**config.mk**
```make
export PLATFORM = ihp-sg13g2
export DESIGN_NAME = serial_add_ctrl_flat
export DESIGN_NICKNAME = d
export VERILOG_FILES = /design/src/rtl/serial_add_pkg.sv /design/src/rtl/serial_add_ctrl_if.sv /design/src/rtl/serial_add_ctrl_fa_cell.sv /design/src/rtl/serial_add_ctrl.sv /design/src/flat_wrapper.sv
export SDC_FILE = /design/constraint.sdc
export NUM_CORES = 1
export LEC_CHECK = 0
export ABC_AREA = 1
export BUFFER_PORTS_ARGS = -buffer_cell sg13g2_buf_2
export CAP_MARGIN = 20
export CORE_MARGIN = 24
export CORE_UTILIZATION = 49
export DETAILED_ROUTE_END_ITERATION = 7
export PLACE_DENSITY = 0.77
export SLEW_MARGIN = 15
export SYNTH_ARGS = -nofsm -noshare
export SYNTH_HDL_FRONTEND = slang
export SYNTH_SLANG_ARGS = --single-unit
```
**constraint.sdc**
```tcl
create_clock -name clk -period 0.8 [get_ports clk]
set_input_delay 0.16 -clock clk [delete_from_list [all_inputs] [get_ports clk]]
set_output_delay 0.16 -clock clk [all_outputs]
set_load 0.05 [all_outputs]
```
**src/rtl/serial_add_pkg.sv**
```systemverilog
// Shared types for the bit-serial add/subtract sequencer.
package serial_add_pkg;
    typedef enum logic [1:0] {
        IDLE = 2'd0,
        RUN  = 2'd1,
        DONE = 2'd2
    } state_t;
endpackage

```
**src/rtl/serial_add_ctrl_if.sv**
```systemverilog
// Request/result bundle between a client and the serial adder.
interface serial_add_ctrl_if #(parameter int WIDTH = 8);
    logic             start;
    logic             sub;
    logic [WIDTH-1:0] a;
    logic [WIDTH-1:0] b;
    logic             cin;
    logic             busy;
    logic             done;
    logic [WIDTH-1:0] sum;
    logic             cout;
    logic             ovf;

    modport master (output start, sub, a, b, cin, input busy, done, sum, cout, ovf);
    modport slave  (input start, sub, a, b, cin, output busy, done, sum, cout, ovf);
endinterface

```
**src/rtl/serial_add_ctrl_fa_cell.sv**
```systemverilog
// One-bit full adder; the single arithmetic resource time-shared by the sequencer.
module fa_cell (
    input  logic cin,
    input  logic a,
    input  logic b,
    output logic r,
    output logic cout
);
    assign r    = a ^ b ^ cin;
    assign cout = (a & b) | (cin & (a ^ b));
endmodule

```
**src/rtl/serial_add_ctrl.sv**
```systemverilog
// WIDTH-bit add/subtract computed LSB first through one full-adder cell,
// one bit per clock, with carry-out, signed overflow and a done pulse.
module serial_add_ctrl
    import serial_add_pkg::*;
#(
    parameter int WIDTH = 8
) (
    input  logic             clk,
    input  logic             rst_n,
    serial_add_ctrl_if.slave bus
);
    localparam int CNT_W = $clog2(WIDTH);

    state_t           state, nxt;
    logic [CNT_W-1:0] cnt;
    logic [WIDTH-1:0] a_sr, b_sr, sum_sr;
    logic             carry, c_msb, cout_r, ovf_r;
    logic             fa_r, fa_co;
    logic             accept, last;

    fa_cell u_fa (
        .cin  (carry),
        .a    (a_sr[0]),
        .b    (b_sr[0]),
        .r    (fa_r),
        .cout (fa_co)
    );

    assign accept = (state == IDLE || state == DONE) && bus.start;
    assign last   = (cnt == CNT_W'(WIDTH - 1));

    always_comb begin
        nxt = state;
        case (state)
            IDLE:    if (bus.start) nxt = RUN;
            RUN:     if (last) nxt = DONE;
            DONE:    nxt = bus.start ? RUN : IDLE;
            default: nxt = IDLE;
        endcase
    end

    always_ff @(posedge clk or negedge rst_n) begin
        if (!rst_n) begin
            state  <= IDLE;
            cnt    <= '0;
            a_sr   <= '0;
            b_sr   <= '0;
            sum_sr <= '0;
            carry  <= 1'b0;
            c_msb  <= 1'b0;
            cout_r <= 1'b0;
            ovf_r  <= 1'b0;
        end else begin
            state <= nxt;
            if (accept) begin
                // Subtract is a + ~b + 1; the +1 rides in on the initial carry.
                a_sr  <= bus.a;
                b_sr  <= bus.sub ? ~bus.b : bus.b;
                carry <= bus.sub ? 1'b1 : bus.cin;
                cnt   <= '0;
            end else if (state == RUN) begin
                sum_sr <= {fa_r, sum_sr[WIDTH-1:1]};
                a_sr   <= a_sr >> 1;
                b_sr   <= b_sr >> 1;
                carry  <= fa_co;
                // Carry produced by bit WIDTH-2 is the carry into the MSB.
                if (cnt == CNT_W'(WIDTH - 2)) c_msb <= fa_co;
                if (last) begin
                    cout_r <= fa_co;
                    ovf_r  <= c_msb ^ fa_co;
                end else begin
                    cnt <= cnt + 1'b1;
                end
            end
        end
    end

    assign bus.busy = (state == RUN);
    assign bus.done = (state == DONE);
    assign bus.sum  = sum_sr;
    assign bus.cout = cout_r;
    assign bus.ovf  = ovf_r;
endmodule

```
**src/flat_wrapper.sv**
```systemverilog
// flat-port wrapper written by rule: the top's interface ports become plain ports
module serial_add_ctrl_flat import serial_add_pkg::*;
#(
    parameter int WIDTH = 8
)
  (clk, rst_n, bus_start, bus_sub, bus_a, bus_b, bus_cin, bus_busy, bus_done, bus_sum, bus_cout, bus_ovf);
  serial_add_ctrl_if #(.WIDTH(WIDTH)) bus_i ();
  input  logic clk;
  input  logic rst_n;
  input wire logic [$bits(bus_i.start)-1:0] bus_start;
  input wire logic [$bits(bus_i.sub)-1:0] bus_sub;
  input wire logic [$bits(bus_i.a)-1:0] bus_a;
  input wire logic [$bits(bus_i.b)-1:0] bus_b;
  input wire logic [$bits(bus_i.cin)-1:0] bus_cin;
  output wire logic [$bits(bus_i.busy)-1:0] bus_busy;
  output wire logic [$bits(bus_i.done)-1:0] bus_done;
  output wire logic [$bits(bus_i.sum)-1:0] bus_sum;
  output wire logic [$bits(bus_i.cout)-1:0] bus_cout;
  output wire logic [$bits(bus_i.ovf)-1:0] bus_ovf;
  assign bus_i.start = bus_start;
  assign bus_i.sub = bus_sub;
  assign bus_i.a = bus_a;
  assign bus_i.b = bus_b;
  assign bus_i.cin = bus_cin;
  assign bus_busy = bus_i.busy;
  assign bus_done = bus_i.done;
  assign bus_sum = bus_i.sum;
  assign bus_cout = bus_i.cout;
  assign bus_ovf = bus_i.ovf;
  serial_add_ctrl #(.WIDTH(WIDTH)) u_core (.clk(clk), .rst_n(rst_n), .bus(bus_i));
endmodule
```
==> flow_summary.json, run 1 <==
{
  "outcome": "complete, but fails checks",
  "violations": "negative setup slack",
  "critPathArrivalTime_ns": 0.75,
  "critPathRequiredTime_ns": 0.64,
  "diodes": 0,
  "yosys_warnings": 1,
  "finalSetupViolations": 33,
  "drv_fanout": 0,
  "htree_levels": 3,
  "clockBufferDepth": 2,
  "core_area_um2": 5378,
  "vias_per_cell": 5.819,
  "worst_slew_pin_slew_ns": 0.2347,
  "wirelength_mm": 5.937,
  "vias": 1414,
  "hold_ws_ns": 0.09504,
  "p_int_w": 0.005534,
  "numPortBuffers": 32,
  "fin_ws_ns": -0.1074,
  "layout-drive-gt1-share_pct": 40.74,
  "dp_cells": 215,
  "cts_tree": "done",
  "antenna_found_initial": 0,
  "fin_tns_setup_ns": -1.803,
  "pwr-share-comb_pct": 44.2,
  "drcViolationCount": 0,
  "syn_to_final_growth_pct": 42.68,
  "start_util_pct": 51.38,
  "yosysSeqAreaShare_pct": 58.51,
  "hold_violations": 0,
  "rsz0062_at_grt": "yes",
  "clock-root-buffer": "buf_4",
  "grt_usage_pct": 5.110,
  "grt_max_degree": 9,
  "fillCellCount": 225,
  "switchingPower_w": 0.002594,
  "dieArea_um2": 15150,
  "p_seq_share_pct": 45.5,
  "grt_pass1_wl_mm": 8.568,
  "cp_slowest_stage_delay_ns": 0.20,
  "layout_common_cells": "buf_2, dfrbpq_1, inv_1, nand2_1, nand2_2",
  "avgSynthCellArea_um2": 16.45,
  "cp_max_fo": 2,
  "postCtsHoldBufs": 0,
  "grt_pass1_vias": 1361,
  "rows": 19,
  "p_total_w": 0.008128,
  "grt-ovfl-total": 0,
  "synth_seq_cells": 33,
  "ios": 33,
  "cts_buffers": 9,
  "worst-setup-path-type": "register to primary output",
  "synth_nets": 189,
  "startpoint_type": "register",
  "finalNetCount": 259,
  "fmaxAchievable_ghz": 1.102,
  "slew_violations": 0,
  "final.period_utilization_pct": 113.4,
  "fin_skew_ns": 0.004422,
  "pre_cts_ws_ns": -0.04122,
  "hold_path.class": "input port to register",
  "dr.pass1.iters": 4,
  "synth_cell_type_count": 21,
  "globalplace.congestion": 0.5003,
  "taps": 0,
  "leakage_nw": 126.7,
  "dpl.hpwl_mm": 3.986,
  "swShare_pct": 31.92,
  "finalCriticalPeriod_ns": 0.9074,
  "p_per_area_nw_per_um2": 2062,
  "crit_chain": "buf_1 > buf_2 > nor2b_2 > buf_8",
  "relSlewSlack_pct": 90.64,
  "crit_slowest_cell": "dfrbpq_2",
  "path_clk_slew_ns": 0.04,
  "max-cap-violations": 0,
  "p_clk_share_pct": 10.4,
  "die_x_um": 123.1,
  "critPathCaptureType": "primary output",
  "clock_latency_ns": 0.22,
  "routedWlPerCell_um": 24.43,
  "peakVddDrop_v": 0.01789,
  "clock_sinks": 33,
  "drt_iter0_drc": 109,
  "synth_cells": 168,
  "ant_nets": 0,
  "die_h_um": 123.1,
  "fin_cells": 243,
  "syn_area_um2": 2763
}
## synthesized netlist by cell type
cell type	n	area share (%)
o21ai_1	17	5.6
a22oi_1	8	3.1
buf_1	2	0.53
xor2_1	6	3.2
nor2_2	3	1.2
a21oi_1	8	2.6
a221oi_1	1	0.53
nand2_1	38	10
inv_1	20	3.9
mux2_1	1	0.66
dfrbpq_1	33	59
nor2_1	8	2.1
buf_2	3	0.99
nor2b_1	1	0.33
inv_2	2	0.53
nor3_1	1	0.33
nand2b_1	2	0.66
buf_4	1	0.53
nand3_1	10	3.3
inv_4	1	0.39
xnor2_1	2	1.1
## sequential cells by signal, indices dropped and copies added, names as in the netlist
signal,flops
u_core.carry,1
u_core.bus.cout,1
u_core.state,2
u_core.bus.sum,8
u_core.bus.ovf,1
u_core.c_msb,1
u_core.a_sr,8
u_core.b_sr,8
u_core.cnt,3
## repair_timing
action                                  CTS  global route
setup buffers                             6             7
resized for setup                        17            50
endpoints found under the setup margin   24            33
pin swaps                                 2             7
gates cloned                              0             0
## worst max-delay path: cells and delay by family, from the launching register on
kind          cells  cell delay [ns]
buf+inv           3             0.26
flops             1             0.20
simple gates      1             0.07
## cells by family after synthesis
family	synth area share, %
and+or+nand+nor	17.86
xor gates and xnor gates	4.203
buffers and inverters	6.895
AOI/OAI and AO/OA	11.87
DFF	58.51
muxes	0.6567
## power by group through the flow
| stage | Clock, W | Sequential (W) | Combinational, W |
|---|---|---|---|
| floorplan | 0 | 0.00397 | 0.00114 |
| global placement | 0 | 0.00360 | 0.00222 |
| detailed placement | 0 | 0.00363 | 0.00231 |
| CTS | 0.000859 | 0.00361 | 0.00271 |
| global route | 0.000943 | 0.00376 | 0.00386 |
| finish | 0.000843 | 0.00370 | 0.00359 |
## through the flow
step	utilization [%]	cell area [um^2]
final	73.31	3943
after global placement	60.02	3228
after detailed placement	60.02	3228
after floorplan	-	2763
after global routing	73.31	3943
after CTS	66.19	3560
## per-layer routing
layer,routed length (um),track usage (%),vias up,part of all wire (%)
Metal5,0,0,-,0
Metal4,339,0,0,5.7
Metal2,3206,13.75,648,54
Metal1,-,-,714,-
Metal3,2391,7.442,52,40
## final cells by class
cell class | instances | area [um^2] | area share, %
sequential | 33 | 1620 | 41.10
clock buffer | 9 | 130.6 | 3.313
timing repair buffer | 65 | 909.0 | 23.06
inverter | 23 | 154.2 | 3.912
multi-input combinational | 106 | 1090 | 27.66
clock inverter | 7 | 38.10 | 0.9664
## path summary, 6_finish.rpt
path	startpoint	end	slack (ns)	cells after the start
max	u_core.state[0]	bus_done	-0.11	4
min	bus_start	u_core.cnt[1]	0.1	2
max reg2reg	u_core.state[0]	u_core.c_msb	-0.10	7
min reg2reg	u_core.a_sr[7]	u_core.a_sr[7]	0.30	2
max in group asynchronous	rst_n	u_core.bus.sum[0]	0.31	2
min in group asynchronous	rst_n	u_core.cnt[1]	0.18	1
No activity file was read; power rests on OpenSTA's default activity.
==> inputs of run 2 (changes only) <==
--- a/config.mk
+++ b/config.mk
@@ -9,9 +9,9 @@
 export BUFFER_PORTS_ARGS = -buffer_cell sg13g2_buf_2
 export CAP_MARGIN = 20
 export CORE_MARGIN = 24
-export CORE_UTILIZATION = 49
+export CORE_UTILIZATION = 54
 export DETAILED_ROUTE_END_ITERATION = 7
-export PLACE_DENSITY = 0.77
+export PLACE_DENSITY = 0.8
 export SLEW_MARGIN = 15
 export SYNTH_ARGS = -nofsm -noshare
 export SYNTH_HDL_FRONTEND = slang
==> constraint.sdc (replaced) <==
create_clock -name clk -period 1 [get_ports clk]
set_input_delay 0.2 -clock clk [delete_from_list [all_inputs] [get_ports clk]]
set_output_delay 0.2 -clock clk [all_outputs]
set_load 0.05 [all_outputs]
==> run 2 against run 1 <==
- the flow now finishes without violations
- register-to-register slack better by 0.19 ns
- combinational power fell by 50%
- cell area fell by 16%
- non-clock buffer count fell by 16
- count of clock-buffer cells in the layout unchanged
- first-iteration DRC count decreased by 14%
- hold slack gained 0.046 ns
==> flow_summary.json, run 2 (synthesis results as in run 1) <==
{
  "finalCriticalPeriod_ns": 0.9218,
  "finalSetupViolations": 0,
  "worst-setup-path-type": "register to primary output",
  "cp_max_fo": 5,
  "core_area_um2": 4866,
  "layout_common_cells": "nand2_1, buf_2, dfrbpq_1, inv_1, o21ai_1",
  "syn_to_final_growth_pct": 20.49,
  "peakVddDrop_v": 0.02030,
  "p_per_area_nw_per_um2": 1607,
  "cts_tree": "done",
  "max-cap-violations": 0,
  "hp-start": "bus_start",
  "final_common_cell": "nand2_1",
  "numPortBuffers": 32,
  "die_h_um": 119.5,
  "leakage_nw": 116.9,
  "regToRegStartpoint": "u_core.state[0]",
  "hold_violations": 0,
  "routedWlPerCell_um": 22.23,
  "relSlewSlack_pct": 90.94,
  "finalNetCount": 243,
  "wirelength_mm": 5.047,
  "layout-drive-gt1-share_pct": 23.35,
  "diodes": 0,
  "fin_tns_setup_ns": 0,
  "startpoint_type": "register",
  "dr.pass1.iters": 4,
  "taps": 0,
  "dp_cells": 208,
  "reg2reg_slack_ns": 0.09,
  "clockBufferDepth": 2,
  "fin_ws_ns": 0.07823,
  "start_util_pct": 56.79,
  "fmaxAchievable_ghz": 1.085,
  "drt_iter0_drc": 94,
  "grt_usage_pct": 5.111,
  "crit_chain": "inv_2 > nor2_2 > buf_8 > buf_8",
  "clock_latency_ns": 0.21,
  "critPathCaptureType": "primary output",
  "grt-ovfl-total": 0,
  "hold_ws_ns": 0.1410,
  "htree_levels": 3,
  "path_clk_slew_ns": 0.04,
  "min_delay_path_depth": 2,
  "drv_fanout": 0,
  "critPathRequiredTime_ns": 0.80,
  "clock-root-buffer": "buf_4",
  "vias_per_cell": 5.722,
  "fin_cells": 227,
  "outcome": "finished, final reports clean",
  "drcViolationCount": 0,
  "hold_path.class": "input port to register",
  "clock_sinks": 33,
  "die_x_um": 119.5,
  "final.period_utilization_pct": 92.18,
  "slew_violations": 0,
  "fin_skew_ns": 0.002924,
  "crit_slowest_cell": "dfrbpq_1",
  "cp_slowest_stage_delay_ns": 0.19,
  "pre_cts_ws_ns": 0.08024,
  "worst_slew_pin_slew_ns": 0.2273,
  "ant_nets": 0,
  "ios": 33,
  "critPathArrivalTime_ns": 0.72,
  "globalplace.congestion": 0.4975,
  "crit_top_cell": "buf_8",
  "holdPathEnd": "u_core.cnt[1]",
  "fin_util_pct": 68.42,
  "dieArea_um2": 14290,
  "antenna_found_initial": 0,
  "dpl.hpwl_mm": 3.917,
  "grt_pass1_vias": 1270,
  "reg2regPathDepth": 7,
  "grt_pass1_wl_mm": 7.840,
  "r2r-end": "u_core.bus.sum[4]",
  "rows": 18,
  "cts_buffers": 9,
  "grt_max_degree": 9,
  "rsz0062_at_grt": "no",
  "vias": 1299
}
==> run 2: worst max-delay path by stage <==
stage | cells past startpoint | slack [ns] | start | end
3_5_place_dp | 6 | 0.08 | u_core.state[0] | u_core.bus.sum[6]
2_1_floorplan | 5 | 0.22 | u_core.state[0] | u_core.bus.sum[4]
4_1_cts | 7 | 0.01 | u_core.state[0] | u_core.b_sr[1]
3_3_place_gp | 5 | 0.10 | u_core.state[0] | u_core.bus.sum[0]
5_1_grt | 7 | 0.002 | u_core.state[0] | u_core.bus.sum[6]
6_report | 4 | 0.08 | u_core.state[0] | bus_busy
==> run 2: area by class of cell <==
cell class,count,area [um^2]
timing repair buffer,49,453.6
clock buffer,9,130.6
clock inverter,7,38.10
inverter,23,134.3
fill,234,1537
multi-input combinational,106,956.2
sequential,33,1617
==> run 2: report_power, final <==
group | switching, W | internal, W | total [W]
registers | 0.000240 | 0.00265 | 0.00289
clock network | 0.000321 | 0.000350 | 0.000671
logic | 0.00113 | 0.000653 | 0.00179
==> run 2: through the flow <==
step,cell area [um^2],power (W)
after floorplan,2763,0.004088
after global placement,3119,0.004536
after detailed placement,3119,0.004628
after CTS,3300,0.005333
after global routing,3329,0.005669
final,3329,0.005351
==> run 2: worst max-delay path: cells and delay by family, from the launching register on <==
kind | cells | cell delay, ns
buf+inv | 3 | 0.23
flops | 1 | 0.19
simple gates | 1 | 0.09
==> run 2: repair_timing <==
item | 4_1_cts | 5_1_grt
setup buffers | 1 | 2
resized for setup | 1 | 4
pin swaps | 1 | 1
hold endpoints to repair | 0 | 0
setup endpoints to repair | 1 | 19
hold buffers | 0 | 0
==> run 2: layer usage <==
| metal | part of all wire, % | routed length, um | global-route usage [%] |
|---|---|---|---|
| Metal2 | 53 | 2679 | 13.50 |
| Metal3 | 43 | 2151 | 7.649 |
| Metal4 | 4.3 | 216 | 0 |
| Metal5 | 0 | 0 | 0 |
==> inputs of run 3 (changes only) <==
--- a/config.mk
+++ b/config.mk
@@ -9,9 +9,10 @@
 export BUFFER_PORTS_ARGS = -buffer_cell sg13g2_buf_2
 export CAP_MARGIN = 20
 export CORE_MARGIN = 24
-export CORE_UTILIZATION = 54
+export CORE_UTILIZATION = 50
 export DETAILED_ROUTE_END_ITERATION = 7
-export PLACE_DENSITY = 0.8
+export GPL_TIMING_DRIVEN = 0
+export PLACE_DENSITY = 0.75
 export SLEW_MARGIN = 15
 export SYNTH_ARGS = -nofsm -noshare
 export SYNTH_HDL_FRONTEND = slang
==> run 3 against run 2 <==
- count of clock-buffer cells in the layout unchanged
- sequential power is essentially flat
- fmax is 5.9% lower
- global-route usage increased by 0.42 points
- largest power group unchanged
- die area up 4.7%
- clock power up 1%
- first-iteration DRC count fell by 39%
- core utilization down 3.9 points
- non-clock buffer count rose by 5
- largest cell class unchanged
- via count increased by 1.5%
- hold slack better by 0.011 ns
==> flow_summary.json, run 3 (synthesis results as in run 1) <==
{
  "outcome": "finished, final reports clean",
  "ios": 33,
  "final.period_utilization_pct": 97.94,
  "die_x_um": 122.3,
  "grt_max_degree": 9,
  "path_clk_slew_ns": 0.04,
  "hold_path.class": "input port to register",
  "diodes": 0,
  "vias_per_cell": 5.681,
  "routedWlPerCell_um": 24.32,
  "reg2regPathDepth": 6,
  "critPathArrivalTime_ns": 0.78,
  "syn_to_final_growth_pct": 23.97,
  "taps": 0,
  "finalSetupViolations": 0,
  "startpoint_type": "register",
  "clock_latency_ns": 0.22,
  "dr.pass1.iters": 4,
  "finalCriticalPeriod_ns": 0.9794,
  "p_per_area_nw_per_um2": 1633,
  "cts_tree": "done",
  "fin_skew_ns": 0.005548,
  "hp-start": "bus_start",
  "pre_cts_ws_ns": -0.09878,
  "leakage_nw": 140.3,
  "drcViolationCount": 0,
  "grt_usage_pct": 5.535,
  "fin_ws_ns": 0.02061,
  "worst_slew_pin_slew_ns": 0.2439,
  "reg2reg_slack_ns": 0.06,
  "die_h_um": 122.3,
  "holdPathEnd": "u_core.cnt[1]",
  "max-cap-violations": 0,
  "layout-drive-gt1-share_pct": 25.43,
  "clock-root-buffer": "buf_4",
  "min_delay_path_depth": 2,
  "cts_buffers": 9,
  "cp_max_fo": 5,
  "peakVddDrop_v": 0.01078,
  "p_total_w": 0.005594,
  "hold_ws_ns": 0.1518,
  "core_area_um2": 5309,
  "dpl.hpwl_mm": 4.332,
  "fmaxAchievable_ghz": 1.021,
  "finalNetCount": 248,
  "drt_iter0_drc": 57,
  "slew_violations": 0,
  "antenna_found_initial": 0,
  "final_common_cell": "nand2_1",
  "globalplace.congestion": 0.4832,
  "relSlewSlack_pct": 90.27,
  "start_util_pct": 52.05,
  "htree_levels": 3,
  "rsz0062_at_grt": "yes",
  "worst-setup-path-type": "register to primary output",
  "numPortBuffers": 31,
  "regToRegStartpoint": "u_core.state[0]",
  "ant_nets": 0,
  "drv_fanout": 0,
  "critPathCaptureType": "primary output",
  "rows": 19,
  "critPathRequiredTime_ns": 0.80,
  "postCtsHoldBufs": 0,
  "grt-ovfl-total": 0,
  "clockBufferDepth": 2,
  "wirelength_mm": 5.642,
  "hold_violations": 0,
  "layout_common_cells": "nand2_1, buf_2, dfrbpq_1, inv_1, o21ai_1",
  "grt_pass1_wl_mm": 8.726,
  "grt_pass1_vias": 1381,
  "dieArea_um2": 14970,
  "fin_tns_setup_ns": 0,
  "r2r-end": "u_core.bus.sum[0]",
  "vias": 1318,
  "clock_sinks": 33
}
## run 3: cell types whose count changed in the layout (fill, tap and decap cells not counted)
cell and delta:
buf_4 +4, nand2_2 +1, buf_8 -1, inv_2 -1, buf_16 +1, nand2_1 -1
inv_4 +1, buf_1 +1, dfrbpq_2 +1, dfrbpq_1 -1
## run 3: how the worst max path moves through the flow
| stage | from | to | slack (ns) |
|---|---|---|---|
| floorplan | u_core.state[0] | u_core.bus.sum[4] | 0.22 |
| global placement | u_core.state[0] | bus_busy | 0.08 |
| detailed placement | bus_start | u_core.a_sr[6] | -0.1 |
| CTS | u_core.state[0] | bus_busy | -0.004 |
| global route | u_core.state[0] | bus_busy | -0.03 |
| finish | u_core.state[0] | bus_busy | 0.02 |
## run 3: cell type report
class,count,area [um^2]
Inverter,23,137.9
Multi-Input combinational cell,106,959.8
Clock inverter,7,38.10
Timing Repair Buffer,48,482.6
Sequential cell,33,1618
Fill cell,268,1883
Clock buffer,9,130.6
Buffer,6,58.06
## run 3: repair_timing
item,4_1_cts,5_1_grt
gates cloned,0,0
resized for setup,13,5
setup buffers,1,5
endpoints found under the setup margin,20,18
pin swaps,1,1
## run 3: metal layers
| metal | track usage [%] | vias to the layer above | wire (um) |
|---|---|---|---|
| Metal1 | - | 694 | - |
| Metal2 | 14.75 | 610 | 3193 |
| Metal3 | 8.202 | 14 | 2350 |
| Metal4 | 0 | 0 | 97 |
| Metal5 | 0 | - | 0 |
## run 3: worst max-delay path, cell delays in order, from the launching register on
cell and delay [ns]:
dfrbpq_2 0.21, inv_4 0.04, nor2_2 0.06, buf_2 0.10, buf_8 0.08, buf_16 0.07
## run 3: through the flow
step                instance area [um^2]  util (%)  std cells
finish                              3426     64.52        232
CTS                                 3369     63.47        227
floorplan                           2763         -        168
global placement                    3045     57.35        199
detailed placement                  3124     58.85        210
global route                        3426     64.52        232
## run 3: power breakdown
part / total, W / internal [W] / switching, W
Combinational: 0.00201 / 0.000789 / 0.00122
Clock: 0.000679 / 0.000350 / 0.000329
Sequential: 0.00291 / 0.00266 / 0.000250
Total: 0.00559 / 0.00380 / 0.00180
